**src/rtl/vga_timing_pkg.sv**
```systemverilog
// Shared raster timing constants and helpers for the VGA sync generator
// and for the blocks that consume its coordinates.
package vga_timing_pkg;

    localparam int unsigned COORD_W   = 10;
    localparam int unsigned FCNT_W    = 16;
    localparam int unsigned MAX_TOTAL = 1024;

    typedef logic [COORD_W-1:0] coord_t;
    typedef logic [FCNT_W-1:0]  fcnt_t;

    // Default 640x480 at 60 Hz from a 50 MHz clock
    localparam int unsigned DEF_PIX_DIV  = 2;
    localparam int unsigned DEF_H_ACTIVE = 640;
    localparam int unsigned DEF_H_FP     = 16;
    localparam int unsigned DEF_H_SYNC   = 96;
    localparam int unsigned DEF_H_BP     = 48;
    localparam int unsigned DEF_V_ACTIVE = 480;
    localparam int unsigned DEF_V_FP     = 10;
    localparam int unsigned DEF_V_SYNC   = 2;
    localparam int unsigned DEF_V_BP     = 33;

    function automatic int unsigned timing_total(input int unsigned act, input int unsigned fp,
                                                 input int unsigned sync, input int unsigned bp);
        return act + fp + sync + bp;
    endfunction

    function automatic int unsigned h_total(input int unsigned act, input int unsigned fp,
                                            input int unsigned sync, input int unsigned bp);
        return timing_total(act, fp, sync, bp);
    endfunction

    function automatic int unsigned v_total(input int unsigned act, input int unsigned fp,
                                            input int unsigned sync, input int unsigned bp);
        return timing_total(act, fp, sync, bp);
    endfunction

    // Sync window is [start, end): it opens right after the front porch
    function automatic int unsigned sync_start(input int unsigned act, input int unsigned fp);
        return act + fp;
    endfunction

    function automatic int unsigned sync_end(input int unsigned act, input int unsigned fp,
                                             input int unsigned sync);
        return act + fp + sync;
    endfunction

    localparam int unsigned DEF_H_TOTAL    = h_total(DEF_H_ACTIVE, DEF_H_FP, DEF_H_SYNC, DEF_H_BP);
    localparam int unsigned DEF_V_TOTAL    = v_total(DEF_V_ACTIVE, DEF_V_FP, DEF_V_SYNC, DEF_V_BP);
    localparam int unsigned DEF_HS_START   = sync_start(DEF_H_ACTIVE, DEF_H_FP);
    localparam int unsigned DEF_HS_END     = sync_end(DEF_H_ACTIVE, DEF_H_FP, DEF_H_SYNC);
    localparam int unsigned DEF_VS_START   = sync_start(DEF_V_ACTIVE, DEF_V_FP);
    localparam int unsigned DEF_VS_END     = sync_end(DEF_V_ACTIVE, DEF_V_FP, DEF_V_SYNC);

endpackage

```
**src/rtl/vga_sync_if.sv**
```systemverilog
// Raster timing bus: advance enable in, coordinates/qualifiers/syncs out.
interface vga_sync_if;

    logic                          en;
    logic                          pix_en;
    vga_timing_pkg::coord_t        col;
    vga_timing_pkg::coord_t        row;
    logic                          active;
    logic                          vnotactive;
    logic                          hsync;
    logic                          vsync;
    logic                          frame_tick;
    vga_timing_pkg::fcnt_t         frame_cnt;

    modport master (
        input  en,
        output pix_en, col, row, active, vnotactive, hsync, vsync, frame_tick, frame_cnt
    );

    modport slave (
        output en,
        input  pix_en, col, row, active, vnotactive, hsync, vsync, frame_tick, frame_cnt
    );

endinterface

```
**src/rtl/vga_sync_pix_en_gen.sv**
```systemverilog
// Clock-enable divider: one registered pix_en strobe every DIV enabled cycles.
module pix_en_gen #(
    parameter int unsigned DIV = 2
) (
    input  logic clk,
    input  logic rst_n,
    input  logic en,
    output logic pix_en
);

    localparam int unsigned DW = (DIV > 1) ? $clog2(DIV) : 1;
    localparam logic [DW-1:0] LAST = DW'(DIV - 1);

    logic [DW-1:0] pdiv;
    logic [DW-1:0] pdiv_nxt;

    // Divider only moves while enabled, so a paused pipeline resumes in phase
    always_comb begin
        pdiv_nxt = pdiv;
        if (en) begin
            pdiv_nxt = (pdiv == LAST) ? '0 : pdiv + DW'(1);
        end
    end

    always_ff @(posedge clk or negedge rst_n) begin
        if (!rst_n) begin
            pdiv   <= '0;
            pix_en <= 1'b0;
        end else begin
            pdiv   <= pdiv_nxt;
            pix_en <= en && (pdiv_nxt == LAST);
        end
    end

endmodule

```
**src/rtl/vga_sync.sv**
```systemverilog
// VGA raster timing generator: pixel coordinates, blanking qualifiers,
// sync pulses and frame bookkeeping, all registered and mutually aligned.
module vga_sync
    import vga_timing_pkg::*;
#(
    parameter int unsigned PIX_DIV  = DEF_PIX_DIV,
    parameter int unsigned H_ACTIVE = DEF_H_ACTIVE,
    parameter int unsigned H_FP     = DEF_H_FP,
    parameter int unsigned H_SYNC   = DEF_H_SYNC,
    parameter int unsigned H_BP     = DEF_H_BP,
    parameter int unsigned V_ACTIVE = DEF_V_ACTIVE,
    parameter int unsigned V_FP     = DEF_V_FP,
    parameter int unsigned V_SYNC   = DEF_V_SYNC,
    parameter int unsigned V_BP     = DEF_V_BP,
    parameter logic        SYNC_POL = 1'b0
) (
    input  logic       CLK,
    input  logic       RST,
    vga_sync_if.master bus
);

    localparam int unsigned H_TOTAL = h_total(H_ACTIVE, H_FP, H_SYNC, H_BP);
    localparam int unsigned V_TOTAL = v_total(V_ACTIVE, V_FP, V_SYNC, V_BP);

    localparam coord_t H_LAST  = COORD_W'(H_TOTAL - 1);
    localparam coord_t V_LAST  = COORD_W'(V_TOTAL - 1);
    localparam coord_t H_LIM   = COORD_W'(H_ACTIVE);
    localparam coord_t V_LIM   = COORD_W'(V_ACTIVE);
    localparam coord_t HS_LO   = COORD_W'(sync_start(H_ACTIVE, H_FP));
    localparam coord_t HS_HI   = COORD_W'(sync_end(H_ACTIVE, H_FP, H_SYNC));
    localparam coord_t VS_LO   = COORD_W'(sync_start(V_ACTIVE, V_FP));
    localparam coord_t VS_HI   = COORD_W'(sync_end(V_ACTIVE, V_FP, V_SYNC));

    if (H_TOTAL > MAX_TOTAL || V_TOTAL > MAX_TOTAL || PIX_DIV < 1) begin : g_bad_timing
        $error("vga_sync: totals must be <= 1024 and PIX_DIV >= 1");
    end

    pix_en_gen #(
        .DIV    (PIX_DIV)
    ) u_pix_en_gen (
        .clk    (CLK),
        .rst_n  (RST),
        .en     (bus.en),
        .pix_en (bus.pix_en)
    );

    coord_t col_nxt;
    coord_t row_nxt;
    fcnt_t  fcnt_nxt;
    logic   tick_nxt;

    // Next raster position; the frame boundary is the wrap of the last line
    always_comb begin
        col_nxt  = bus.col;
        row_nxt  = bus.row;
        fcnt_nxt = bus.frame_cnt;
        tick_nxt = 1'b0;
        if (bus.en && bus.pix_en) begin
            if (bus.col == H_LAST) begin
                col_nxt = '0;
                if (bus.row == V_LAST) begin
                    row_nxt  = '0;
                    fcnt_nxt = bus.frame_cnt + FCNT_W'(1);
                    tick_nxt = 1'b1;
                end else begin
                    row_nxt = bus.row + COORD_W'(1);
                end
            end else begin
                col_nxt = bus.col + COORD_W'(1);
            end
        end
    end

    // Qualifiers decode the next position so they line up with the coordinates
    always_ff @(posedge CLK or negedge RST) begin
        if (!RST) begin
            bus.col        <= '0;
            bus.row        <= '0;
            bus.frame_cnt  <= '0;
            bus.frame_tick <= 1'b0;
            bus.active     <= 1'b1;
            bus.vnotactive <= 1'b0;
            bus.hsync      <= ~SYNC_POL;
            bus.vsync      <= ~SYNC_POL;
        end else begin
            bus.col        <= col_nxt;
            bus.row        <= row_nxt;
            bus.frame_cnt  <= fcnt_nxt;
            bus.frame_tick <= tick_nxt;
            bus.active     <= (col_nxt < H_LIM) && (row_nxt < V_LIM);
            bus.vnotactive <= (row_nxt >= V_LIM);
            bus.hsync      <= ((col_nxt >= HS_LO) && (col_nxt < HS_HI)) ? SYNC_POL : ~SYNC_POL;
            bus.vsync      <= ((row_nxt >= VS_LO) && (row_nxt < VS_HI)) ? SYNC_POL : ~SYNC_POL;
        end
    end

endmodule

```
**src/flat_wrapper.sv**
```systemverilog
// flat-port wrapper written by rule: the top's interface ports become plain ports
module vga_sync_flat import vga_timing_pkg::*;
#(
    parameter int unsigned PIX_DIV  = DEF_PIX_DIV,
    parameter int unsigned H_ACTIVE = DEF_H_ACTIVE,
    parameter int unsigned H_FP     = DEF_H_FP,
    parameter int unsigned H_SYNC   = DEF_H_SYNC,
    parameter int unsigned H_BP     = DEF_H_BP,
    parameter int unsigned V_ACTIVE = DEF_V_ACTIVE,
    parameter int unsigned V_FP     = DEF_V_FP,
    parameter int unsigned V_SYNC   = DEF_V_SYNC,
    parameter int unsigned V_BP     = DEF_V_BP,
    parameter logic        SYNC_POL = 1'b0
)
  (CLK, RST, bus_en, bus_pix_en, bus_col, bus_row, bus_active, bus_vnotactive, bus_hsync, bus_vsync, bus_frame_tick, bus_frame_cnt);
  vga_sync_if bus_i ();
  input  logic CLK;
  input  logic RST;
  input wire logic [$bits(bus_i.en)-1:0] bus_en;
  output wire logic [$bits(bus_i.pix_en)-1:0] bus_pix_en;
  output wire logic [$bits(bus_i.col)-1:0] bus_col;
  output wire logic [$bits(bus_i.row)-1:0] bus_row;
  output wire logic [$bits(bus_i.active)-1:0] bus_active;
  output wire logic [$bits(bus_i.vnotactive)-1:0] bus_vnotactive;
  output wire logic [$bits(bus_i.hsync)-1:0] bus_hsync;
  output wire logic [$bits(bus_i.vsync)-1:0] bus_vsync;
  output wire logic [$bits(bus_i.frame_tick)-1:0] bus_frame_tick;
  output wire logic [$bits(bus_i.frame_cnt)-1:0] bus_frame_cnt;
  assign bus_i.en = bus_en;
  assign bus_pix_en = bus_i.pix_en;
  assign bus_col = bus_i.col;
  assign bus_row = bus_i.row;
  assign bus_active = bus_i.active;
  assign bus_vnotactive = bus_i.vnotactive;
  assign bus_hsync = bus_i.hsync;
  assign bus_vsync = bus_i.vsync;
  assign bus_frame_tick = bus_i.frame_tick;
  assign bus_frame_cnt = bus_i.frame_cnt;
  vga_sync #(.PIX_DIV(PIX_DIV), .H_ACTIVE(H_ACTIVE), .H_FP(H_FP), .H_SYNC(H_SYNC), .H_BP(H_BP), .V_ACTIVE(V_ACTIVE), .V_FP(V_FP), .V_SYNC(V_SYNC), .V_BP(V_BP), .SYNC_POL(SYNC_POL)) u_core (.CLK(CLK), .RST(RST), .bus(bus_i));
endmodule
```
**config.mk**
```make
export PLATFORM = ihp-sg13g2
export DESIGN_NAME = vga_sync_flat
export DESIGN_NICKNAME = d
export VERILOG_FILES = /design/src/rtl/vga_timing_pkg.sv /design/src/rtl/vga_sync_if.sv /design/src/rtl/vga_sync_pix_en_gen.sv /design/src/rtl/vga_sync.sv /design/src/flat_wrapper.sv
export SDC_FILE = /design/constraint.sdc
export NUM_CORES = 1
export LEC_CHECK = 0
export CAP_MARGIN = 20
export CORE_MARGIN = 22
export CORE_UTILIZATION = 61
export DETAILED_ROUTE_END_ITERATION = 6
export DONT_BUFFER_PORTS = 1
export HOLD_SLACK_MARGIN = 0.15
export PLACE_DENSITY = 0.76
export SLEW_MARGIN = 20
export SYNTH_ARGS = -nofsm -noshare
export SYNTH_HDL_FRONTEND = slang
export SYNTH_SLANG_ARGS = --single-unit
```
**constraint.sdc**
```tcl
create_clock -name CLK -period 1.7 [get_ports CLK]
set_clock_uncertainty 0.15 [all_clocks]
set_input_delay 0.34 -clock CLK [delete_from_list [all_inputs] [get_ports CLK]]
set_output_delay 0.34 -clock CLK [all_outputs]
set_load 0.05 [all_outputs]
```
== After elaboration in Yosys (flattened, before gate mapping) ==
Index checks and enable logic that the tools add are counted.
Word-level totals
  output and inout bits: 42
  word-level logic and storage cells: 41
  flip-flop bits (word level): 43
  input port bits: 3
Operators by class
  equal/unequal tests: 2
  order comparisons: 7
  add/subtract/negate cells: 4
  reductions and logical operators: 6
  mux-type cells: 12
Operator list (count)
  $mux W10: 5
  $add A10 B1 Y10 const B: 2
  $eq A10 B10 Y1 const B: 2
  $ge A10 B9 Y1 const B: 2
  $lt A10 B10 Y1 const B: 2
  $lt A10 B9 Y1 const B: 2
  $add A16 B1 Y16 const B: 1
  $ge A10 B10 Y1 const B: 1
  $mux W1: 7
  $logic_and A1 B1 Y1: 5
  $reduce_and A3 Y1: 1
  $add A1 B1 Y1 const B: 1

== Logic depth before layout (Yosys ltp) ==
Gate-level depths: netlist of the first run.
  depth after elaboration: 7
  depth in mapped cells: 8
  mapped depth without buffers: 5

== By module ==
A second synthesis of the first run with hierarchy kept.
Unflattened totals
  cells, all modules: 194
  area total of the unflattened synthesis: 3628.8 µm²
By module, submodules not included
  vga_sync: cells each 190, times used 1, area each 3507.2 µm², seq. area each 2008.5 µm²
  pix_en_gen: cells each 4, times used 1, area each 121.6 µm², seq. area each 98.0 µm²

== Worst setup path after synthesis of the first run ==
Ideal clock, no wire load.
  path type: register to register
  start: reg u_core.bus.col[8] (netlist name)
  end: reg u_core.bus.frame_cnt[15] (netlist name)
  stages on the path, launching flop included: 9
  buffers on the path: 3
  path slack: 0.093 ns
  arrival time: 1.328 ns
  period minus slack after synthesis: 1.607 ns
  data required time: 1.421 ns
  setup time: 0.129 ns
  path through: dfrbpq_1 > buf_8 > nor2b_1 > nand3_1 > buf_2 > or4_1 > buf_4 > nor3_2 > xor2_1
On the way
  longest elaborated chain between the ends: 2
RTL lines
  $eq A10 B10 Y1: RTL line vga_sync.sv:59  | if (bus.col == H_LAST) begin
  $reduce_and A3 Y1 (no line)
Every way passes these cells.
A chain may end at the register's enable or synchronous reset.

== Final worst setup path of the first run ==
  start: reg u_core.bus.col[8] (netlist name)
  end: reg u_core.bus.frame_cnt[5] (netlist name)
On the way
  longest elaborated chain between the ends: 2
RTL lines (RTL line)
  $eq A10 B10 Y1: vga_sync.sv:59
  $reduce_and A3 Y1 (no line)
Every way passes these cells.

==> metrics, run 1 <==
RSZ-0062 raised after global routing no; CTS tree built; Hold Path Class flop to flop; Slew Limit Headroom 0.848; first-pass GRT wire length 11500 µm; complex-gate fraction of the synthesized area 0.0308; total gr overflow 0; final worst path period share 0.912; Setup CP Type flop to flop; CP startpoint u_core.bus.col[8]; DPL Wire Length 5810 µm; max-fanout violation count 1; worst-path fanout max 6; Netlist cell types 29; R2R setup slack 0.15 ns; most numerous cell in the Yosys netlist dfrbpq_1; WL/cell 27.6 µm; sequential share of the synthesized area 0.533; Post-Syn Instances 216; global-route usage over all layers 0.0667; Synth area leader dfrbpq_1; Via density 6.52; Hold Crit Start u_core.bus.col[3]; TAP cells 0; largest net degree at the start of global routing between 40 and 50; Most used DFF post-synth dfrbpq_1; CTS H-Tree Depth 3; num ports 45; TritonRoute pass-1 iters 4; CP Launch Type flop; proportion of synthesized area in mux cells 0.00919; Routed WL 7310 µm; worst endpoint required time 1.64 ns; Yosys warnings 1; routability cong. slightly above 0.5; clock root cell buf_4; total number of vias 1727; CP Capture Type flop; Die Width 124 µm; clock sink total between 40 and 50; Synth Cell Area 0.00395 mm²; #FFs+latches synth 43; hold violation total from the final report 0; largest family of logic cells by synthesized area simple AND/OR/NAND/NOR gates; Simple-Gate Fraction of Synth Area 0.272; most frequent CP cell nand3_1; Area growth syn-to-layout 11.4%; initial antenna violation count 0; Max Buffers Root-to-Sink 2; worst path cell trace nor2b_1, nand3_1, buf_2, nor4_2, nand3_1, xnor2_1; max-cap viol count 0; crit path DAT 1.49 ns; setup TNS 0 ns; Remaining DRCs 0; f_max 645 MHz; number of buffers created by CTS 9; Max VDD drop 5.85 mV; DIE AREA 0.0155 mm²; initial DRC count about 130; vias in the first global route 1689; Largest stage delay, worst path 0.25 ns; Core Box Area ~0.0064 mm²; share of cells above drive strength 1 0.0792; XOR/XNOR Fraction of Synth Area 0.114; Leak 146 nW; Synth area leaders dfrbpq_1 (53%), xnor2_1 (7.3%), xor2_1 (4.0%), nand3_1 (3.7%), nand4_1 (3.6%); CP max stage cell nor4_2; Worst-Margin Slew 0.381 ns; crit path time final 1.55 ns; Final ANT Viol Nets 0; violated checks fanout limit; Post-Syn Area per Cell about 18 µm²; max-slew violation count 0; post-synth net total approximately 220; Synth top cells by count dfrbpq_1 (43), xnor2_1 (20), nand2_1 (18); status finished, violations left; Reg-to-Reg Start u_core.bus.col[8]; row count 21; CTS clock-pin slew for the worst setup and hold paths 0.05 ns; # setup viols final 0; IO buf count 0; Skew-Pair Late Insertion Delay 0.22 ns; Yosys top cell area share 0.533; nets 265; utilization after layout 0.692; Initial Util 0.621; PD cells 489 mW/mm²; ANT cells 0; total power 0.00215 W; die height 124 µm
## worst paths after layout
kind,to,cells after the start
worst max-delay path,u_core.bus.frame_cnt[5],6
worst min-delay path,u_core.bus.col[3],1
worst max register to register,u_core.bus.frame_cnt[5],6
worst min register to register,u_core.bus.col[3],1
max in group asynchronous,u_core.bus.row[9],1
min in group asynchronous,u_core.bus.row[6],1
## placed cells by master (no fill, tap or decap), drive strengths merged
master,Yosys,routed
buf,7,48
dfrbpq,43,43
inv,15,20
xnor2,20,20
nand2,18,18
nand3,16,16
nor2,15,15
nor3,14,14
nand4,13,13
xor2,11,11
nor4,7,7
and2,6,6
and4,4,4
a21oi,4,4
o21ai,4,4
nor2b,3,3
or2,3,3
and3,3,3
dlygate4sd3,0,3
or3,2,2
or4,2,2
a22oi,2,2
mux2,2,2
a221oi,1,1
a21o,1,1
## report_power, final
group | switching (W) | internal, W
clock | 0.000224 | 0.000203
combinational | 0.000151 | 0.0000782
sequential | 0.0000467 | 0.00145
total | 0.000421 | 0.00173
## repair_timing
item / in CTS / in global routing
resized for setup: 0 / 0
setup buffers: 0 / 0
hold buffers: 3 / 1
endpoints found under the hold margin: 47 / 43
## cell families after synthesis
| group | Yosys count |
|---|---|
| xor gates and xnor gates | 31 |
| buffers and inverters | 22 |
| DFF | 43 |
| AOI/OAI and AO/OA | 12 |
| and+or+nand+nor | 106 |
| muxes | 2 |
## sequential cells by signal (all words and copies together) (netlist names)
signal / cells
u_core.bus.hsync: 1
u_core.bus.frame_cnt: 16
u_core.bus.frame_tick: 1
u_core.u_pix_en_gen.pix_en: 1
u_core.bus.active: 1
u_core.bus.row: 10
u_core.bus.vsync: 1
u_core.u_pix_en_gen.pdiv: 1
u_core.bus.col: 10
u_core.bus.vnotactive: 1
## metal layers
metal / vias to the layer above / wire, µm / global-route usage
Metal1: 876 / - / -
Metal4: 2 / 277 / 0.00122
Metal3: 51 / 3010 / 0.0965
Metal2: 798 / 3990 / 0.180
Metal5: - / 33 / 0
## per-stage QoR
step / area [µm²] / std cells / hold slack, ns / setup WS, ns
2_1_floorplan: 3950 / 216 / 0.0863 / 0.0935
3_3_place_gp: 4150 / 247 / 0.0903 / 0.194
3_5_place_dp: 4150 / 247 / 0.0996 / 0.135
4_1_cts: 4360 / 264 / 0.0689 / 0.166
5_1_grt: 4400 / 265 / 0.160 / 0.0335
6_report: 4400 / 265 / 0.165 / 0.150
## area by class of cell
class,instances,area [µm²]
Clock buffer,9,131
Clock inverter,5,27.2
Fill cell,292,1960
Inverter,15,81.6
Multi-Input combinational cell,151,1680
Sequential cell,43,2110
Timing Repair Buffer,42,372
## critical path, delay by kind of cell (launching register included)
family                    cells  cell delay (ns)
xor gates and xnor gates      1             0.13
buffers and inverters         1             0.16
DFF                           1             0.22
and+or+nand+nor               4             0.75
(Power assumes the default switching activity.)
==> run 2: changes to the inputs <==
- PLACE_DENSITY: 0.76 -> 0.77
- SYNTH_HIERARCHICAL: unset -> 1
==> metrics, run 2 <==
sequential share of the synthesized area 0.581; nets 250; Metal2 wire length approximately 3600 µm; max-cap viol count 0; fill count 271; Largest delay share family, worst path simple AND/OR/NAND/NOR gates; number of buffers created by CTS 9; max reg flops 16; Int Pwr 0.00174 W; power share of the combinational group 0.119; TritonRoute pass-1 iters 4; worst path cell trace or3_1, nor4_2, buf_2, nand4_1, mux2_1, nand3_1; most frequent cells in the layout buf_1 (41), dfrbpq_1 (40), nand2_1 (21), inv_1 (19), xnor2_1 (17); num ports 45; Slew Limit Headroom 0.863; Max VDD drop 5.90 mV; XOR/XNOR Fraction of Synth Area 0.120; total number of vias 1569; Clk pwr share 0.206; DIE AREA 0.0147 mm²; Die Width roughly 120 µm; row count 20; CP Launch Type flop; max-fanout violation count 1; clock sink total 43; Simple-Gate Fraction of Synth Area 0.221; most numerous cell in the Yosys netlist dfrbpq_1; WL/cell about 26 µm; crit path time final 1.58 ns; Area after DPL 0.00391 mm²; routability cong. 0.498; DPL Wire Length 4940 µm; worst endpoint required time 1.65 ns; TAP cells 0; final worst path period share 0.930; Metal3 WL 2690 µm; initial antenna violation count 0; RSZ-0062 raised after global routing no; IO buf count 0; Metal4 WL post-DR ~190 µm; Skew-Pair Late Insertion Delay 0.23 ns; complex-gate fraction of the synthesized area 0.0485; CTS clock-pin slew for the worst setup and hold paths around 0.04 ns; max-slew violation count 0; PD cells approximately 520 mW/mm²; top sig layer Metal4; Synth area leader dfrbpq_1; sequential cell fraction of total power 0.675; Synth top cells by count dfrbpq_1 (43), nand2_1 (21), xnor2_1 (17); CTS tree built; Post-Syn Instances 194; f_max 633 MHz; total power 0.00218 W; Yosys warnings 5; biggest regs u_core/bus.frame_cnt x16, u_core/bus.col x10, u_core/bus.row x10; Core Box Area 0.00581 mm²; Remaining DRCs 0; hold violation total from the final report 0; Leak 122 nW; largest family of logic cells by synthesized area simple AND/OR/NAND/NOR gates; Yosys top cell area share 0.581; Area growth syn-to-layout 15.1%; crit path DAT approximately 1.5 ns; setup TNS 0 ns; Most used DFF post-synth dfrbpq_1; most flop-heavy register u_core/bus.frame_cnt; Post-Syn Area per Cell 18.7 µm²; Setup CP Type flop to flop; Hold Path Class flop to flop; Worst-Margin Slew 0.343 ns; ANT cells 0; CP Capture Type flop; global-route usage over all layers 0.0649; Max Buffers Root-to-Sink 2; most common cell after layout, fill and taps aside buf_1; clock root cell buf_4; #FFs+latches synth 43; Switching Power roughly 0.00044 W; largest net degree at the start of global routing 44; CTS resizes 0; violated checks fanout limit; # Post-CTS Setup Buffers 0; die height 121 µm; Net Sw Frac 0.203; utilization after layout 0.720; Initial Util 0.625; first-pass GRT wire length 10300 µm; R2R setup slack 0.12 ns; Routed WL 6510 µm; post-synth net total between 150 and 200; CP max stage cell or3_1; Final ANT Viol Nets 0; Largest stage delay, worst path around 0.22 ns; worst-path fanout max 8; share of cells above drive strength 1 0.0714; Synth area leaders dfrbpq_1 (58%), xnor2_1 (6.8%), xor2_1 (5.2%), nand2_1 (4.2%), nand4_1 (3.6%); Buf+Inv Stages, Crit Path 1; Via density 6.23; initial DRC count 119; Hold Buf Count CTS 3; proportion of synthesized area in mux cells 0.00500; Synth Cell Area roughly 0.0036 mm²; # setup viols final 0; status finished, violations left; vias in the first global route 1558; Netlist cell types 24; total gr overflow 0; final instance area 0.00418 mm²; CTS H-Tree Depth 3
==> run 2: cell count changes after synthesis, moves of 3 or more <==
cell	change
and4_1	-3
and2_1	-3
nand2b_1	+5
nand3_1	-8
nor3_1	+5
nor3_2	-6
xnor2_1	-3
nor2_1	-3
o21ai_1	+3
a21oi_1	+3
nand2_1	+3
and3_1	-3
==> run 2: worst paths after layout <==
check / endpoint / startpoint / cells after the start
hold reg to reg: u_core/bus.frame_cnt[4] / u_core/bus.frame_cnt[4] / 1
min in group asynchronous: u_core/bus.row[7] / RST / 1
setup reg to reg: u_core/bus.active / u_core/bus.col[7] / 6
setup / recovery: u_core/bus.active / u_core/bus.col[7] / 6
max in group asynchronous: u_core/bus.frame_cnt[0] / RST / 1
hold / removal: u_core/bus.frame_cnt[4] / u_core/bus.frame_cnt[4] / 1
==> run 2: cell families after synthesis <==
logic type,count (synthesis)
multiplexers,1
XOR/XNOR,30
buffers and inverters,16
AND/OR/NAND/NOR,86
flip-flops,43
AO/OA/AOI/OAI,18
==> run 2: per-stage QoR <==
stage,hold slack (ns),instances,worst slack (ns)
global route,0.162,252,0.0219
CTS,0.0718,251,0.125
detailed placement,0.106,232,0.0396
floorplan,0.0863,194,0.00782
global placement,0.0923,232,0.0966
finish,0.169,252,0.120
==> run 2: power groups by stage <==
stage                     clock (W)  sequential, W  combinational (W)
after floorplan                   0        0.00160          0.0000437
after global placement            0        0.00149           0.000209
after detailed placement          0        0.00149           0.000213
after CTS                  0.000456        0.00147           0.000240
after global routing       0.000493        0.00147           0.000273
final                      0.000450        0.00147           0.000260
==> run 2: final cells by class <==
cell class	instances	area, µm²	share of cell area
sequential	43	2110	0.505
timing repair buffer	44	386	0.0925
inverter	14	76.2	0.0182
clock buffer	11	145	0.0347
multi-input combinational	135	1430	0.343
clock inverter	5	27.2	0.00651
==> run 2: per-layer routing <==
layer	track usage	vias up
Metal1	-	809
Metal2	0.177	717
Metal3	0.0937	43
Metal4	0	0
Metal5	0	-
==> run 2: worst reg2reg max path, stage by stage, from the launching register on <==
cell	delay (ns)
dfrbpq_1	0.18
or3_1	0.22
nor4_2	0.21
buf_2	0.18
nand4_1	0.21
mux2_1	0.22
nand3_1	0.09
==> run 3: changes to the inputs <==
- CORE_UTILIZATION: 61 -> 45
- CTS_BUF_LIST: unset -> sg13g2_buf_8
- PLACE_DENSITY: 0.77 -> 0.58
==> metrics, run 3 (synthesis results as in run 2) <==
Net Sw Frac 0.194; CP startpoint u_core/bus.col[7]; CP Capture Type flop; routability cong. 0.490; Setup CP Type flop to flop; Int Pwr 0.00194 W; initial antenna violation count 0; Worst-Margin Slew 0.331 ns; num ports 45; crit path DAT 1.42 ns; CP max stage cell or3_1; Inst Count DP 232; number of buffers created by CTS 9; sequential cell fraction of total power 0.614; row count 23; share of cells above drive strength 1 0.0649; global-route usage over all layers 0.0536; Initial Util 0.468; total number of vias 1581; Slew Limit Headroom 0.868; Buf+Inv Stages, Crit Path 2; Clk pwr share 0.277; RSZ-0062 raised after global routing no; DIE AREA 0.0179 mm²; Remaining DRCs 0; total gr overflow 0; IO buf count 0; initial DRC count 49; Worst path depth 7; Hold Path Class flop to flop; first-pass GRT wire length 10400 µm; Max Buffers Root-to-Sink 2; Largest stage delay, worst path 0.22 ns; Via density 6.03; register area 0.00211 mm²; Area growth syn-to-layout 18.8%; fill count 434; largest net degree at the start of global routing 29; max-cap viol count 0; Largest delay share family, worst path simple AND/OR/NAND/NOR gates; vias in the first global route 1592; CTS resizes 0; Final ANT Viol Nets 0; most common cell after layout, fill and taps aside buf_1; CTS clock-pin slew for the worst setup and hold paths about 0.03 ns; max reg flops 16; CP Launch Type flop; Skew-Pair Late Insertion Delay 0.17 ns; Metal4 WL post-DR 71 µm; TritonRoute pass-1 iters 4; Die Width 134 µm; most frequent cells in the layout buf_1 (48), dfrbpq_1 (40), inv_1 (21), nand2_1 (21), xnor2_1 (17); Switching Power 0.000465 W; CTS tree built; worst reg2reg path depth 7; Worst Hold Depth 1; die height 134 µm; non-filler instance count after layout between 200 and 300; clock root cell buf_8; hold violation total from the final report 0; max-slew violation count 0; status completed; power share of the combinational group 0.109; slack of the critical path around 0.17 ns; Leak 235 nW; clock sink total 43; Max VDD drop ~13 mV; Hold Crit Start u_core/bus.frame_cnt[4]; Routed WL 6610 µm; f_max approximately 650 MHz; biggest regs u_core/bus.frame_cnt x16, u_core/bus.col x10, u_core/bus.row x10; # setup viols final 0; ANT cells 0; most flop-heavy register u_core/bus.frame_cnt; Reg-to-Reg Start u_core/bus.col[7]; WL/cell 25.2 µm; PD cells 557 mW/mm²; multi-input logic area 0.00143 mm²; worst path cell trace or3_1, nor4_2, buf_2, nand4_1, buf_1, nor3_1, xor2_1; Metal3 WL between 2000 and 3000 µm; crit path time final 1.53 ns; worst-path fanout max 7; nets 260; DPL Wire Length 4970 µm; CTS H-Tree Depth 3; max-fanout violation count 0; final worst path period share 0.901; TAP cells 0; worst endpoint required time between 1.5 and 2 ns; Metal2 wire length 3820 µm; Setup WS pre-CTS -0.0150 ns; Core Box Area a little under 0.008 mm²
-- run 3: changes by cell type in the layout (fill, tap and decap cells not counted), sizes merged --
| cell | delta |
|---|---|
| buf | +6 |
| dlygate4sd3 | +2 |
| inv | +2 |
-- run 3: final timing paths --
| kind | to | slack, ns |
|---|---|---|
| setup / recovery | u_core/bus.frame_cnt[10] | 0.17 |
| hold / removal | u_core/bus.frame_cnt[4] | 0.17 |
| setup reg to reg | u_core/bus.frame_cnt[10] | 0.17 |
| hold reg to reg | u_core/bus.frame_cnt[4] | 0.17 |
| max in group asynchronous | u_core/bus.row[6] | 0.49 |
| min in group asynchronous | u_core/bus.frame_cnt[3] | 0.78 |
-- run 3: final cells by class --
class,count,area share
repair buffers,54,0.102
inverters,14,0.0177
multi-input cells,135,0.332
clock inverters,7,0.00884
clock buffers,9,0.0493
flip-flops and latches,43,0.490
-- run 3: what timing repair did --
item                                   in CTS  in global routing
endpoints found under the hold margin      32                  0
setup endpoints to repair                   0                  6
hold buffers                                5                  0
setup buffers                               0                  2
-- run 3: stage by stage --
step | hold WS, ns | total power [W] | instance area [µm²] | utilization | TNS (ns)
3_3_place_gp | 0.0943 | 0.00170 | 3910 | 0.504 | 0
3_5_place_dp | 0.0922 | 0.00170 | 3910 | 0.504 | -0.0342
5_1_grt | 0.192 | 0.00248 | 4310 | 0.555 | 0
6_report | 0.173 | 0.00240 | 4310 | 0.555 | 0
4_1_cts | 0.172 | 0.00242 | 4240 | 0.547 | 0
2_1_floorplan | 0.0863 | 0.00165 | 3630 | - | 0
-- run 3: power groups by stage --
| stage | combinational, W | sequential [W] | clock [W] |
|---|---|---|---|
| floorplan | 0.0000437 | 0.00160 | 0 |
| global placement | 0.000211 | 0.00149 | 0 |
| detailed placement | 0.000216 | 0.00149 | 0 |
| CTS | 0.000262 | 0.00148 | 0.000683 |
| global route | 0.000283 | 0.00148 | 0.000715 |
| finish | 0.000262 | 0.00148 | 0.000664 |
-- run 3: per-layer routing --
metal	vias up	share of wire	track usage
Metal4	0	0.011	0
Metal5	-	0	0
Metal2	723	0.58	0.143
Metal3	27	0.41	0.0796
Metal1	831	-	-
-- run 3: worst reg2reg max path, stage by stage, from the launching register on --
cell      delay, ns
dfrbpq_1       0.18
or3_1          0.22
nor4_2         0.16
buf_2          0.15
nand4_1        0.11
buf_1          0.16
nor3_1         0.13
xor2_1         0.14
